`src/rtl/multdiv_pkg.sv`:
```
// Shared types and defaults for the multiply/divide unit.
package multdiv_pkg;

  localparam int MD_WIDTH = 32;
  localparam int MD_CNT_W = 6;

  typedef enum logic [1:0] {
    S_IDLE = 2'd0,
    S_MUL  = 2'd1,
    S_DIV  = 2'd2,
    S_DONE = 2'd3
  } state_e;

endpackage

```
`src/rtl/multdiv_counter.sv`:
```
// Iteration counter with sync clear, enable and terminal-count flag.
module multdiv_counter #(
  parameter int CNT_W = 6,
  parameter int TC    = 32
) (
  input  logic clock,
  input  logic reset,
  input  logic i_clr,
  input  logic i_en,
  output logic o_tc
);

  logic [CNT_W-1:0] r_cnt;

  always_ff @(posedge clock or negedge reset) begin
    if (!reset)     r_cnt <= '0;
    else if (i_clr) r_cnt <= '0;
    else if (i_en)  r_cnt <= r_cnt + CNT_W'(1);
  end

  assign o_tc = (r_cnt == CNT_W'(TC));

endmodule

```
`src/rtl/multdiv_unit.sv`:
```
// Multi-cycle signed multiply (radix-2 Booth) / divide (non-restoring), one step per clock.
module multdiv_unit
  import multdiv_pkg::*;
#(
  parameter int WIDTH = MD_WIDTH,
  parameter int CNT_W = MD_CNT_W
) (
  input  logic             clock,
  input  logic             reset,
  input  logic [WIDTH-1:0] data_operandA,
  input  logic [WIDTH-1:0] data_operandB,
  input  logic             ctrl_MULT,
  input  logic             ctrl_DIV,
  output logic [WIDTH-1:0] data_result,
  output logic             data_exception,
  output logic             data_resultRDY
);

  state_e             r_state;
  // {acc, Q, q-1}; acc carries one guard bit so subtracting an INT_MIN multiplicand cannot wrap
  logic [2*WIDTH+1:0] r_prod;
  logic [WIDTH:0]     r_mcand;
  logic [WIDTH+1:0]   r_rem;
  logic [WIDTH-1:0]   r_quo;
  logic [WIDTH-1:0]   r_dvsr;
  logic               r_neg;
  logic               r_dz;
  logic [WIDTH-1:0]   r_result;
  logic               r_exc;
  logic               r_rdy;

  logic               w_start;
  logic               w_tc;
  logic               w_cnt_en;
  logic [WIDTH:0]     w_acc;
  logic [2*WIDTH+1:0] w_booth_nxt;
  logic [WIDTH-1:0]   w_prod_lo;
  logic [WIDTH-1:0]   w_prod_hi;
  logic               w_mul_ovf;
  logic [WIDTH+1:0]   w_rem_sh;
  logic [WIDTH+1:0]   w_rem_nxt;
  logic [WIDTH-1:0]   w_quo_nxt;
  logic [WIDTH-1:0]   w_quo_fix;
  logic               w_div_ovf;
  logic [WIDTH-1:0]   w_mag_a;
  logic [WIDTH-1:0]   w_mag_b;

  assign w_start  = ctrl_MULT | ctrl_DIV;
  assign w_cnt_en = ((r_state == S_MUL) || (r_state == S_DIV && !r_dz)) && !w_tc;

  multdiv_counter #(.CNT_W(CNT_W), .TC(WIDTH)) u_cnt (
    .clock (clock),
    .reset (reset),
    .i_clr (w_start),
    .i_en  (w_cnt_en),
    .o_tc  (w_tc)
  );

  // Booth step: add/sub multiplicand on {Q0,q-1}, then arithmetic shift right
  always_comb begin
    w_acc = r_prod[2*WIDTH+1:WIDTH+1];
    case (r_prod[1:0])
      2'b01:   w_acc = r_prod[2*WIDTH+1:WIDTH+1] + r_mcand;
      2'b10:   w_acc = r_prod[2*WIDTH+1:WIDTH+1] - r_mcand;
      default: ;
    endcase
  end

  assign w_booth_nxt = {w_acc[WIDTH], w_acc, r_prod[WIDTH:1]};
  assign w_prod_lo   = r_prod[WIDTH:1];
  assign w_prod_hi   = r_prod[2*WIDTH:WIDTH+1];
  assign w_mul_ovf   = (w_prod_hi != {WIDTH{w_prod_lo[WIDTH-1]}});

  // Magnitudes fit unsigned in WIDTH bits (INT_MIN -> 2^(WIDTH-1)); zero-extended in the datapath
  assign w_mag_a = data_operandA[WIDTH-1] ? -data_operandA : data_operandA;
  assign w_mag_b = data_operandB[WIDTH-1] ? -data_operandB : data_operandB;

  // Non-restoring step; quotient bit is 1 when the new partial remainder is non-negative
  assign w_rem_sh  = {r_rem[WIDTH:0], r_quo[WIDTH-1]};
  assign w_rem_nxt = r_rem[WIDTH+1] ? (w_rem_sh + {2'b00, r_dvsr})
                                    : (w_rem_sh - {2'b00, r_dvsr});
  assign w_quo_nxt = {r_quo[WIDTH-2:0], ~w_rem_nxt[WIDTH+1]};
  assign w_quo_fix = r_neg ? -r_quo : r_quo;
  assign w_div_ovf = r_quo[WIDTH-1] & ~r_neg;

  always_ff @(posedge clock or negedge reset) begin
    if (!reset) begin
      r_state  <= S_IDLE;
      r_prod   <= '0;
      r_mcand  <= '0;
      r_rem    <= '0;
      r_quo    <= '0;
      r_dvsr   <= '0;
      r_neg    <= 1'b0;
      r_dz     <= 1'b0;
      r_result <= '0;
      r_exc    <= 1'b0;
      r_rdy    <= 1'b0;
    end else begin
      r_rdy <= 1'b0;
      if (ctrl_MULT) begin
        r_state <= S_MUL;
        r_prod  <= {{(WIDTH+1){1'b0}}, data_operandB, 1'b0};
        r_mcand <= {data_operandA[WIDTH-1], data_operandA};
      end else if (ctrl_DIV) begin
        r_state <= S_DIV;
        r_rem   <= '0;
        r_quo   <= w_mag_a;
        r_dvsr  <= w_mag_b;
        r_neg   <= data_operandA[WIDTH-1] ^ data_operandB[WIDTH-1];
        r_dz    <= (data_operandB == '0);
      end else begin
        case (r_state)
          S_MUL: begin
            if (w_tc) begin
              r_state  <= S_DONE;
              r_result <= w_prod_lo;
              r_exc    <= w_mul_ovf;
              r_rdy    <= 1'b1;
            end else begin
              r_prod <= w_booth_nxt;
            end
          end
          S_DIV: begin
            if (r_dz) begin
              r_state  <= S_DONE;
              r_result <= '0;
              r_exc    <= 1'b1;
              r_rdy    <= 1'b1;
            end else if (w_tc) begin
              r_state  <= S_DONE;
              r_result <= w_quo_fix;
              r_exc    <= w_div_ovf;
              r_rdy    <= 1'b1;
            end else begin
              r_rem <= w_rem_nxt;
              r_quo <= w_quo_nxt;
            end
          end
          S_DONE:  r_state <= S_IDLE;
          default: r_state <= S_IDLE;
        endcase
      end
    end
  end

  assign data_result    = r_result;
  assign data_exception = r_exc;
  assign data_resultRDY = r_rdy;

endmodule
```
`config.mk`:
```
export PLATFORM = asap7
export DESIGN_NAME = multdiv_unit
export DESIGN_NICKNAME = d
export VERILOG_FILES = /design/src/rtl/multdiv_pkg.sv /design/src/rtl/multdiv_counter.sv /design/src/rtl/multdiv_unit.sv
export SDC_FILE = /design/constraint.sdc
export NUM_CORES = 1
export LEC_CHECK = 0
export BUFFER_PORTS_ARGS = -buffer_cell BUFx2_ASAP7_75t_R
export CAP_MARGIN = 20
export CORE_UTILIZATION = 40
export CORNER = TC
export CTS_BUF_LIST = BUFx8_ASAP7_75t_R BUFx16f_ASAP7_75t_R
export DETAILED_ROUTE_END_ITERATION = 12
export PLACE_DENSITY = 0.55
export SLEW_MARGIN = 30
export SYNTH_ARGS = -nofsm -noshare
export SYNTH_HDL_FRONTEND = slang
export SYNTH_SLANG_ARGS = --single-unit
```
`constraint.sdc`:
```
# times in ps, capacitances in fF
create_clock -name clock -period 810 [get_ports clock]
set_input_delay 162 -clock clock [delete_from_list [all_inputs] [get_ports clock]]
set_output_delay 162 -clock clock [all_outputs]
set_load 1 [all_outputs]
```
==> flow_summary.yaml, run 1 <==
cts:
  postCtsSetupBuffers: 0
  clock_latency_ps: 90
  cts.path.max_buffers: 3
  cts-htree-levels: 1
  path_clk_slew_ps: 17
  clock_sink_count: 239
  cts_buffers: 18
  cts_tree: "done"
  cts_root_buf: "BUFx8_ASAP7_75t_R"
  post_cts_resized: 0
  cts_hold_buffers: 0
setup_path:
  worst-setup-path-type: "in -> reg"
  worst_path_max_delay_cell: "OR5x1_ASAP7_75t_R"
  crit_fanout: 7
  cpPeakStageDelay_ps: 61
  top_cell_family_by_delay_on_the_critical_path: "simple AND/OR/NAND/NOR gates"
  worst_setup_path_end_kind: "flop"
  worst_ep_arrival_time_ps: 749
  crit_buf_inv: 1
  critPathLaunchType: "input pin"
  cp.required_ps: 890
  critical_path.cell_chain: "BUFx2 > OR5x1 > OR4x1 > OR3x1 > OR4x1 > OR4x1 > OR2x2 > OR3x1 > OR4x1 > OR3x1 > OR3x1 > NAND2x1 > XNOR2x2 > OA21x2"
final_layout:
  finalNetCount: 2630
  antenna-diode-count: 0
  stdcell_count: 2826
  area.growth.synth_to_final_pct: 8.410
  final_layout_size_suffix_gt1_frac: 0.3619
synth:
  post_synth_num_cell_types: 39
  synthTopCellsByArea: "DFFASRHQNx1_ASAP7_75t_R, XNOR2x2_ASAP7_75t_R, AO21x1_ASAP7_75t_R, OA21x2_ASAP7_75t_R, XOR2x2_ASAP7_75t_R"
  syn-mean-instance-area_sq_um: 0.1314
  synthMostInstantiatedCell: "DFFASRHQNx1_ASAP7_75t_R"
  synth-main-ff-cell: "DFFASRHQNx1_ASAP7_75t_R"
  count_of_state_elements_after_synthesis: 239
  synth-seq-area-share: 0.2968
  synth_cells: 2323
  post-synth-top-area-cell: "DFFASRHQNx1_ASAP7_75t_R"
  ys_async_sr_fraction: 1.000
  synth_commonest_cells: "DFFASRHQNx1_ASAP7_75t_R, AO21x1_ASAP7_75t_R, INVx1_ASAP7_75t_R"
  syn_area_sq_um: 305.3
  synth_top_area_share: 0.2968
  synth_warnings: 1
job:
  max_cap_violations: 0
route:
  wl_m3_um: 3782
  m2Wirelength_um: 3200
  ant_nets: 0
  wl_um: 7709
  drc_violation_total_after_the_first_tritonroute_iteration: 537
  drt_first_pass_iters: 5
  via_count: 22870
  detail_route.drc_violations: 0
  drt-vias-per-instance: 8.092
  drt-wirelength-per-cell_um: 2.728
  routed-wl-m4_um: 601
floorplan:
  rows: 102
  dieWidth_um: 29.63
  floorplan.initialDensity: 0.4017
  fp.dieArea_sq_um: 877.8
  ioPinCount: 102
  core_area_sq_um: 759.9
  fp.dieH_um: 29.63
power:
  power_frac_clock: 0.180
  cellLeakagePower_uw: 0.2337
  sequentialPowerShare: 0.266
  vdd.ir_drop.worst_uv: 1961
  swShare: 0.3991
  switchingPower_uw: 678.9
  internal_power_uw: 1022
  share_comb_of_total_power: 0.553
  power_density_normalized_to_cell_area_nw_per_um2: 5140
place:
  numPortBuffers: 101
  estimated_wirelength_of_the_detail_placed_design_um: 5675
  place.detailed.instances: 2790
  gp_congestion: 0.5794
global_routing:
  pin_count_of_the_biggest_net_entering_global_routing: 110
  grt_pass1_vias: 20070
  grt_overflow: 0
  globalRouteTotalUtil: 0.1032
  grt_pass1_wl_um: 11520
status:
  run_status: "complete, no violations"
timing:
  final_max_slew_viol_count: 0
  max_slew.worst_pin.slew_ps: 233.9
  unrepaired_setup_endpoints_after_global_routing: "false"
  fmaxAchievable_mhz: 1494
  setup_total_negative_slack_ps: 0
  hold_viol: 0
  post-route-min-period_ps: 669.5
  finalSetupViolCount: 0
  min_period_over_period: 0.8266
  fin_worst_skew_ps: 9.209
  relSlewSlack: 0.2691
hold_path:
  hp-class: "reg -> reg"
-- cells in the final DEF, fill, tap and decap left out, types with 6 or more instances in the layout --
master / netlist / routed
DFFASRHQNx1_ASAP7_75t_R: 239 / 239
OR4x1_ASAP7_75t_R: 41 / 41
OR3x1_ASAP7_75t_R: 89 / 89
BUFx6f_ASAP7_75t_R: 0 / 8
OAI21x1_ASAP7_75t_R: 42 / 42
AND5x1_ASAP7_75t_R: 20 / 20
AOI21x1_ASAP7_75t_R: 71 / 71
XOR2x2_ASAP7_75t_R: 89 / 89
BUFx16f_ASAP7_75t_R: 0 / 18
AO22x1_ASAP7_75t_R: 25 / 25
AND2x2_ASAP7_75t_R: 87 / 87
BUFx2_ASAP7_75t_R: 158 / 99
OR2x2_ASAP7_75t_R: 66 / 66
INVx1_ASAP7_75t_R: 196 / 194
NOR2x1_ASAP7_75t_R: 77 / 77
AO221x1_ASAP7_75t_R: 43 / 43
AO21x1_ASAP7_75t_R: 198 / 197
XNOR2x2_ASAP7_75t_R: 194 / 194
NAND2x1_ASAP7_75t_R: 156 / 156
AO31x2_ASAP7_75t_R: 6 / 6
NOR3x1_ASAP7_75t_R: 6 / 6
OR5x1_ASAP7_75t_R: 14 / 14
OAI22x1_ASAP7_75t_R: 23 / 23
TIEHIx1_ASAP7_75t_R: 1 / 239
OA21x2_ASAP7_75t_R: 166 / 166
OA22x2_ASAP7_75t_R: 11 / 11
BUFx3_ASAP7_75t_R: 0 / 23
AND3x1_ASAP7_75t_R: 74 / 74
MAJx2_ASAP7_75t_R: 42 / 42
OA211x2_ASAP7_75t_R: 87 / 87
NAND3x1_ASAP7_75t_R: 7 / 7
AND4x1_ASAP7_75t_R: 50 / 50
AO32x1_ASAP7_75t_R: 23 / 23
-- cell type report --
class                      instances  area, sq um
fill                            3892        429.0
multi-input combinational       1729        194.6
sequential                       239        90.60
timing repair buffer             136        12.28
tie                              239        10.45
inverter                         196        8.602
tap                              256        7.465
clock buffer                      20        5.832
clock inverter                    11        1.166
-- kinds of logic after synthesis --
| logic type | Yosys count | share of synthesized area |
|---|---|---|
| buf+inv | 354 | 0.06581 |
| xor+xnor | 283 | 0.1487 |
| fa+ha+maj | 45 | 0.02006 |
| compound gates | 714 | 0.2610 |
| other cells | 1 | 0.0001433 |
| simple gates | 687 | 0.2075 |
| flops | 239 | 0.2968 |
-- worst paths after layout --
| path | cells past startpoint | slack (ps) | endpoint | startpoint |
|---|---|---|---|---|
| worst max-delay path | 14 | 140 | r_dvsr[30] | data_operandB[3] |
| min in group asynchronous | 2 | 84 | r_dvsr[19] | reset |
| worst max register to register | 16 | 150 | r_prod[61] | r_prod[1] |
| worst min register to register | 1 | 57 | u_cnt.r_cnt[5] | u_cnt.r_cnt[5] |
| max in group asynchronous | 4 | 535 | r_prod[38] | reset |
| worst min-delay path | 1 | 57 | u_cnt.r_cnt[5] | u_cnt.r_cnt[5] |
-- metrics by stage --
stage | setup WS, ps | utilization | instance area, sq um | hold WS, ps | power [uW]
after global routing | 125.7 | 0.4355 | 331.0 | 58.58 | 1762
after global placement | 60.32 | 0.4228 | 321.3 | 57.08 | 1387
after floorplan | 123.4 | - | 315.7 | 54.75 | 1291
after detailed placement | 57.76 | 0.4240 | 322.2 | 57.40 | 1393
final | 140.5 | 0.4355 | 331.0 | 56.67 | 1701
after CTS | 147.1 | 0.4332 | 329.2 | 57.00 | 1700
-- power by group through the flow --
stage                     registers, uW  logic [uW]  clock network (uW)
after floorplan                     402         890                   0
after global routing                460         980                 321
after detailed placement            459         934                   0
final                               453         941                 307
after global placement              458         929                   0
after CTS                           453         937                 310
-- routing by layer --
metal,up-vias,part of all wire,GRT usage
M2,13290,0.42,0.2604
M4,88,0.078,0.01823
M1,8385,-,-
M5,0,0.016,0.01174
M3,1104,0.49,0.2107
M6,0,0,0
M7,-,0,0
-- sequential cells by signal (all words and copies together), names as in the netlist --
register        cells
data_exception      1
data_result        32
data_resultRDY      1
r_dvsr             32
r_dz                1
r_mcand            32
r_neg               1
r_prod             65
r_quo              32
r_rem              34
r_state             2
u_cnt.r_cnt         6
Note: power is estimated with default switching activity, not from simulation.
==> run 2: changes to the inputs <==
clock period = 640 ps   (was 810 ps; I/O delays follow)
==> flow_summary.yaml, run 2 (synthesis results as in run 1) <==
timing:
  relSlewSlack: 0.2714
  finalHoldWorstSlack_ps: 25.29
  fmaxAchievable_mhz: 1650
  finalWorstSetupSlack_ps: 34.12
  fin_worst_skew_ps: 9.982
  post-route-min-period_ps: 605.9
  final_max_slew_viol_count: 0
  hold_viol: 0
  min_period_over_period: 0.9467
  finalSetupViolCount: 0
  max_slew.worst_pin.slew_ps: 233.1
  unrepaired_setup_endpoints_after_global_routing: "false"
route:
  wl_um: 7620
  drc_violation_total_after_the_first_tritonroute_iteration: 525
  drt-wirelength-per-cell_um: 2.659
  drt-vias-per-instance: 7.999
  detail_route.drc_violations: 0
  via_count: 22930
  drt_first_pass_iters: 5
  ant_nets: 0
final_layout:
  area.growth.synth_to_final_pct: 9.413
  final_layout_size_suffix_gt1_frac: 0.3716
  largest_register: "r_prod"
  final_cell_mix: "DFFASRHQNx1_ASAP7_75t_R, TIEHIx1_ASAP7_75t_R, AO21x1_ASAP7_75t_R, INVx1_ASAP7_75t_R, XNOR2x2_ASAP7_75t_R"
  largest_register_ffs: 65
  stdcell_count: 2866
  top_regs: "r_prod: 65 flops, r_rem: 34 flops"
  fillCellCount: 3975
  antenna-diode-count: 0
  finalNetCount: 2669
power:
  swShare: 0.3990
  vdd.ir_drop.worst_uv: 2764
  cellLeakagePower_uw: 0.2383
  power_density_normalized_to_cell_area_nw_per_um2: 6453
  sequentialPowerShare: 0.263
  report.power.total_uw: 2155
  internal_power_uw: 1295
  switchingPower_uw: 860.0
  power_frac_clock: 0.179
  share_comb_of_total_power: 0.559
floorplan:
  fp.dieH_um: 29.63
  core_area_sq_um: 759.9
  ioPinCount: 102
  rows: 102
  dieWidth_um: 29.63
  fp.dieArea_sq_um: 877.8
  floorplan.initialDensity: 0.4017
place:
  dp_worst_setup_slack_ps: -2.383
  place.detailed.instances: 2830
  numPortBuffers: 101
  estimated_wirelength_of_the_detail_placed_design_um: 5720
  gp_congestion: 0.5791
global_routing:
  grt_pass1_vias: 20700
  globalRouteTotalUtil: 0.1035
  pin_count_of_the_biggest_net_entering_global_routing: 94
  grt_overflow: 0
  grt_pass1_wl_um: 11570
cts:
  cts.path.max_buffers: 3
  path_clk_slew_ps: 16
  cts_buffers: 18
  clock_sink_count: 239
  cts_hold_buffers: 0
  cts-htree-levels: 1
  postCtsSetupBuffers: 0
  cts_root_buf: "BUFx8_ASAP7_75t_R"
  post_cts_resized: 0
  clock_latency_ps: 90
  cts_tree: "done"
setup_path:
  cpPeakStageDelay_ps: 73
  worst_setup_path_end_kind: "flop"
  reg2reg_setup_slack_ps: 34
  crit_fanout: 8
  worst_path_max_delay_cell: "DFFASRHQNx1_ASAP7_75t_R"
  critPathLaunchType: "flop"
  cp.required_ps: 698
  timing.rr.end: "r_rem[32]"
  cp_common_cell: "AO21x1_ASAP7_75t_R"
  critical_path.cell_chain: "AND5x1 > BUFx3 > AND3x1 > AO21x1 > XNOR2x2 > OR4x1 > AO221x1 > AO21x1 > OA21x2 > OA211x2 > NOR2x1 > AO21x1 > XNOR2x2 > OAI22x1"
  worst_ep_arrival_time_ps: 664
  worst-setup-path-type: "reg -> reg"
  r2r_start: "r_dvsr[4]"
  worst-r2r-cell-count: 14
status:
  run_status: "complete, no violations"
job:
  max_cap_violations: 0
hold_path:
  hp-class: "in -> async"
## run 2: changes by cell type in the layout (fill, tap and decap cells not counted)
cell,delta
CKINVDCx10_ASAP7_75t_R,-1
INVx3_ASAP7_75t_R,+3
INVx5_ASAP7_75t_R,-1
BUFx3_ASAP7_75t_R,+40
CKINVDCx8_ASAP7_75t_R,+1
BUFx12f_ASAP7_75t_R,-1
INVx6_ASAP7_75t_R,+1
BUFx8_ASAP7_75t_R,-1
CKINVDCx5p33_ASAP7_75t_R,+1
BUFx16f_ASAP7_75t_R,-2
INVx4_ASAP7_75t_R,-2
BUFx6f_ASAP7_75t_R,+2
## run 2: worst max-delay path by stage
stage,start,end,slack (ps)
floorplan,data_operandB[4],r_dvsr[30],2
global placement,data_operandA[4],r_quo[31],-0.05
detailed placement,data_operandA[4],r_quo[31],-2
CTS,r_dvsr[4],r_rem[32],34
global route,r_dvsr[4],r_rem[32],21
finish,r_dvsr[4],r_rem[32],34
## run 2: routing by layer
metal	wire, um	global-route usage
M6	0	0
M3	3763	0.2149
M2	3157	0.2567
M7	0	0
M5	123	0.01188
M4	575	0.01827
## run 2: layout make-up
type | instances | area (sq um) | area share
multi-input combinational | 1729 | 194.6 | 0.5825
sequential | 239 | 90.60 | 0.2712
timing repair buffer | 175 | 15.16 | 0.04539
tie | 239 | 10.45 | 0.03130
inverter | 196 | 8.602 | 0.02575
tap | 256 | 7.465 | 0.02235
clock buffer | 19 | 5.657 | 0.01694
clock inverter | 13 | 1.516 | 0.004539
## run 2: power groups by stage
stage | clock [uW] | combinational (uW) | sequential (uW)
floorplan | 0 | 1130 | 508
global placement | 0 | 1190 | 571
detailed placement | 0 | 1200 | 573
CTS | 390 | 1200 | 566
global route | 404 | 1260 | 574
finish | 385 | 1200 | 566
## run 2: through the flow
| step | setup TNS, ps | area, sq um | utilization |
|---|---|---|---|
| global route | 0 | 334.0 | 0.4396 |
| CTS | 0 | 332.9 | 0.4380 |
| finish | 0 | 334.0 | 0.4396 |
| floorplan | 0 | 315.7 | - |
| global placement | -0.04519 | 325.4 | 0.4282 |
| detailed placement | -4.418 | 325.7 | 0.4286 |
## run 2: worst max-delay path, delay by kind of cell, from the launching register on
kind            cells  cell delay, ps
compound gates      7             202
xor+xnor            2              79
buf+inv             1              36
flops               1              73
simple gates        4             180
==> run 3: changes to the inputs <==
CORE_UTILIZATION = 30   (was 40)
PLACE_DENSITY = 0.44   (was 0.55)
==> flow_summary.yaml, run 3 (synthesis results as in run 1) <==
place:
  gp_congestion: 0.5826
  dp_worst_setup_slack_ps: -20.67
  estimated_wirelength_of_the_detail_placed_design_um: 6210
  place.detailed.instances: 2871
  numPortBuffers: 101
route:
  drt_first_pass_iters: 4
  via_count: 23100
  detail_route.drc_violations: 0
  drc_violation_total_after_the_first_tritonroute_iteration: 581
  ant_nets: 0
  drt-vias-per-instance: 7.948
  wl_um: 8366
  drt-wirelength-per-cell_um: 2.879
floorplan:
  ioPinCount: 102
  fp.dieArea_sq_um: 1149
  dieWidth_um: 33.90
  rows: 117
  floorplan.initialDensity: 0.3033
  fp.dieH_um: 33.90
  core_area_sq_um: 1006
setup_path:
  crit_fanout: 11
  worst_setup_path_end_kind: "flop"
  worst_ep_arrival_time_ps: 685
  worst-setup-path-type: "reg -> reg"
  cp.required_ps: 724
  critPathLaunchType: "flop"
global_routing:
  grt_pass1_vias: 20440
  global_route.usage.m2: 0.2138
  m3_usage: 0.1708
  pin_count_of_the_biggest_net_entering_global_routing: 90
  grt_pass1_wl_um: 12250
  groute.layer.m4.usage: 0.01527
  globalRoute.busiestLayer: "M2"
  grt_overflow: 0
  globalRouteTotalUtil: 0.08446
final_layout:
  final_cell_mix: "DFFASRHQNx1_ASAP7_75t_R, TIEHIx1_ASAP7_75t_R, AO21x1_ASAP7_75t_R, INVx1_ASAP7_75t_R, XNOR2x2_ASAP7_75t_R"
  finalNetCount: 2673
  top_regs: "r_prod: 65 flops, r_rem: 34 flops"
  final_layout_size_suffix_gt1_frac: 0.3716
  largest_register_ffs: 65
  antenna-diode-count: 0
  area.growth.synth_to_final_pct: 9.666
  stdcell_count: 2906
  largest_register: "r_prod"
timing:
  min_period_over_period: 0.9403
  finalWorstSetupSlack_ps: 38.20
  final_max_slew_viol_count: 0
  max_slew.worst_pin.slew_ps: 239.8
  post-route-min-period_ps: 601.8
  fmaxAchievable_mhz: 1662
  finalSetupViolCount: 0
  hold_viol: 0
  relSlewSlack: 0.2505
  fin_worst_skew_ps: 9.531
  unrepaired_setup_endpoints_after_global_routing: "false"
cts:
  cts_buffers: 19
  cts_root_buf: "BUFx8_ASAP7_75t_R"
  cts-htree-levels: 1
  cts.path.max_buffers: 3
  postCtsSetupBuffers: 0
  clock_sink_count: 239
  post_cts_resized: 0
  cts_tree: "done"
  path_clk_slew_ps: 16
  clock_latency_ps: 94
  cts_hold_buffers: 0
power:
  vdd.ir_drop.worst_uv: 2033
  power_density_normalized_to_cell_area_nw_per_um2: 6464
  cellLeakagePower_uw: 0.2380
job:
  max_cap_violations: 0
status:
  run_status: "complete, no violations"
hold_path:
  hp-class: "in -> async"
[run 3: changes by cell type in the layout (fill, tap and decap cells not counted), moves of 2 or more]
cell / before / now
INVx2_ASAP7_75t_R: 4 / 6
INVx3_ASAP7_75t_R: 5 / 1
BUFx8_ASAP7_75t_R: 3 / 5
BUFx3_ASAP7_75t_R: 63 / 65
INVx1_ASAP7_75t_R: 194 / 196
[run 3: report_power, final]
group          internal, uW  switching (uW)
registers               440             120
logic                   660             556
clock network           200             188
total                  1300             865
[run 3: path summary, 6_finish.rpt]
path                                start        endpoint  slack, ps  depth (start not counted)
max                            r_mcand[6]      r_prod[60]         38                         13
min                                 reset       r_rem[15]         30                          1
max reg2reg                    r_mcand[6]      r_prod[60]         38                         13
min reg2reg                u_cnt.r_cnt[5]  u_cnt.r_cnt[5]         57                          1
max in group asynchronous           reset      r_prod[45]        436                          3
min in group clock         u_cnt.r_cnt[5]  u_cnt.r_cnt[5]         57                          1
[run 3: metal layers]
metal | share of wire | wire length (um)
M7 | 0 | 0
M6 | 0 | 0
M5 | 0.014 | 118
M4 | 0.064 | 538
M3 | 0.48 | 4031
M2 | 0.44 | 3678
[run 3: metrics by stage]
stage	cell area, sq um	TNS, ps	hold WS, ps	utilization	power, uW
floorplan	315.7	0	54.75	-	1634
global placement	327.3	-53.45	56.60	0.3252	1778
detailed placement	327.3	-49.07	57.17	0.3252	1781
CTS	334.1	0	31.98	0.3319	2172
global route	334.8	0	22.07	0.3327	2250
finish	334.8	0	29.51	0.3327	2164
[run 3: worst max-delay path, stage by stage (launching register included)]
cell                     delay (ps)
DFFASRHQNx1_ASAP7_75t_R          96
AND5x1_ASAP7_75t_R               65
AND4x1_ASAP7_75t_R               66
AND3x1_ASAP7_75t_R               54
AO32x1_ASAP7_75t_R               33
XOR2x2_ASAP7_75t_R               29
XNOR2x2_ASAP7_75t_R              42
OR2x2_ASAP7_75t_R                31
OR3x1_ASAP7_75t_R                31
OR2x2_ASAP7_75t_R                24
OA21x2_ASAP7_75t_R               28
XNOR2x2_ASAP7_75t_R              30
OR3x1_ASAP7_75t_R                29
AO32x1_ASAP7_75t_R               29
[run 3: final cells by class]
cell class,count,area (sq um)
repair buffers,178,15.28
tie cells,239,10.45
inverters,196,8.602
clock inverters,12,0.9185
multi-input cells,1729,194.6
flip-flops and latches,239,90.60
fillers,4902,671.6
clock buffers,20,5.832
well taps,293,8.544
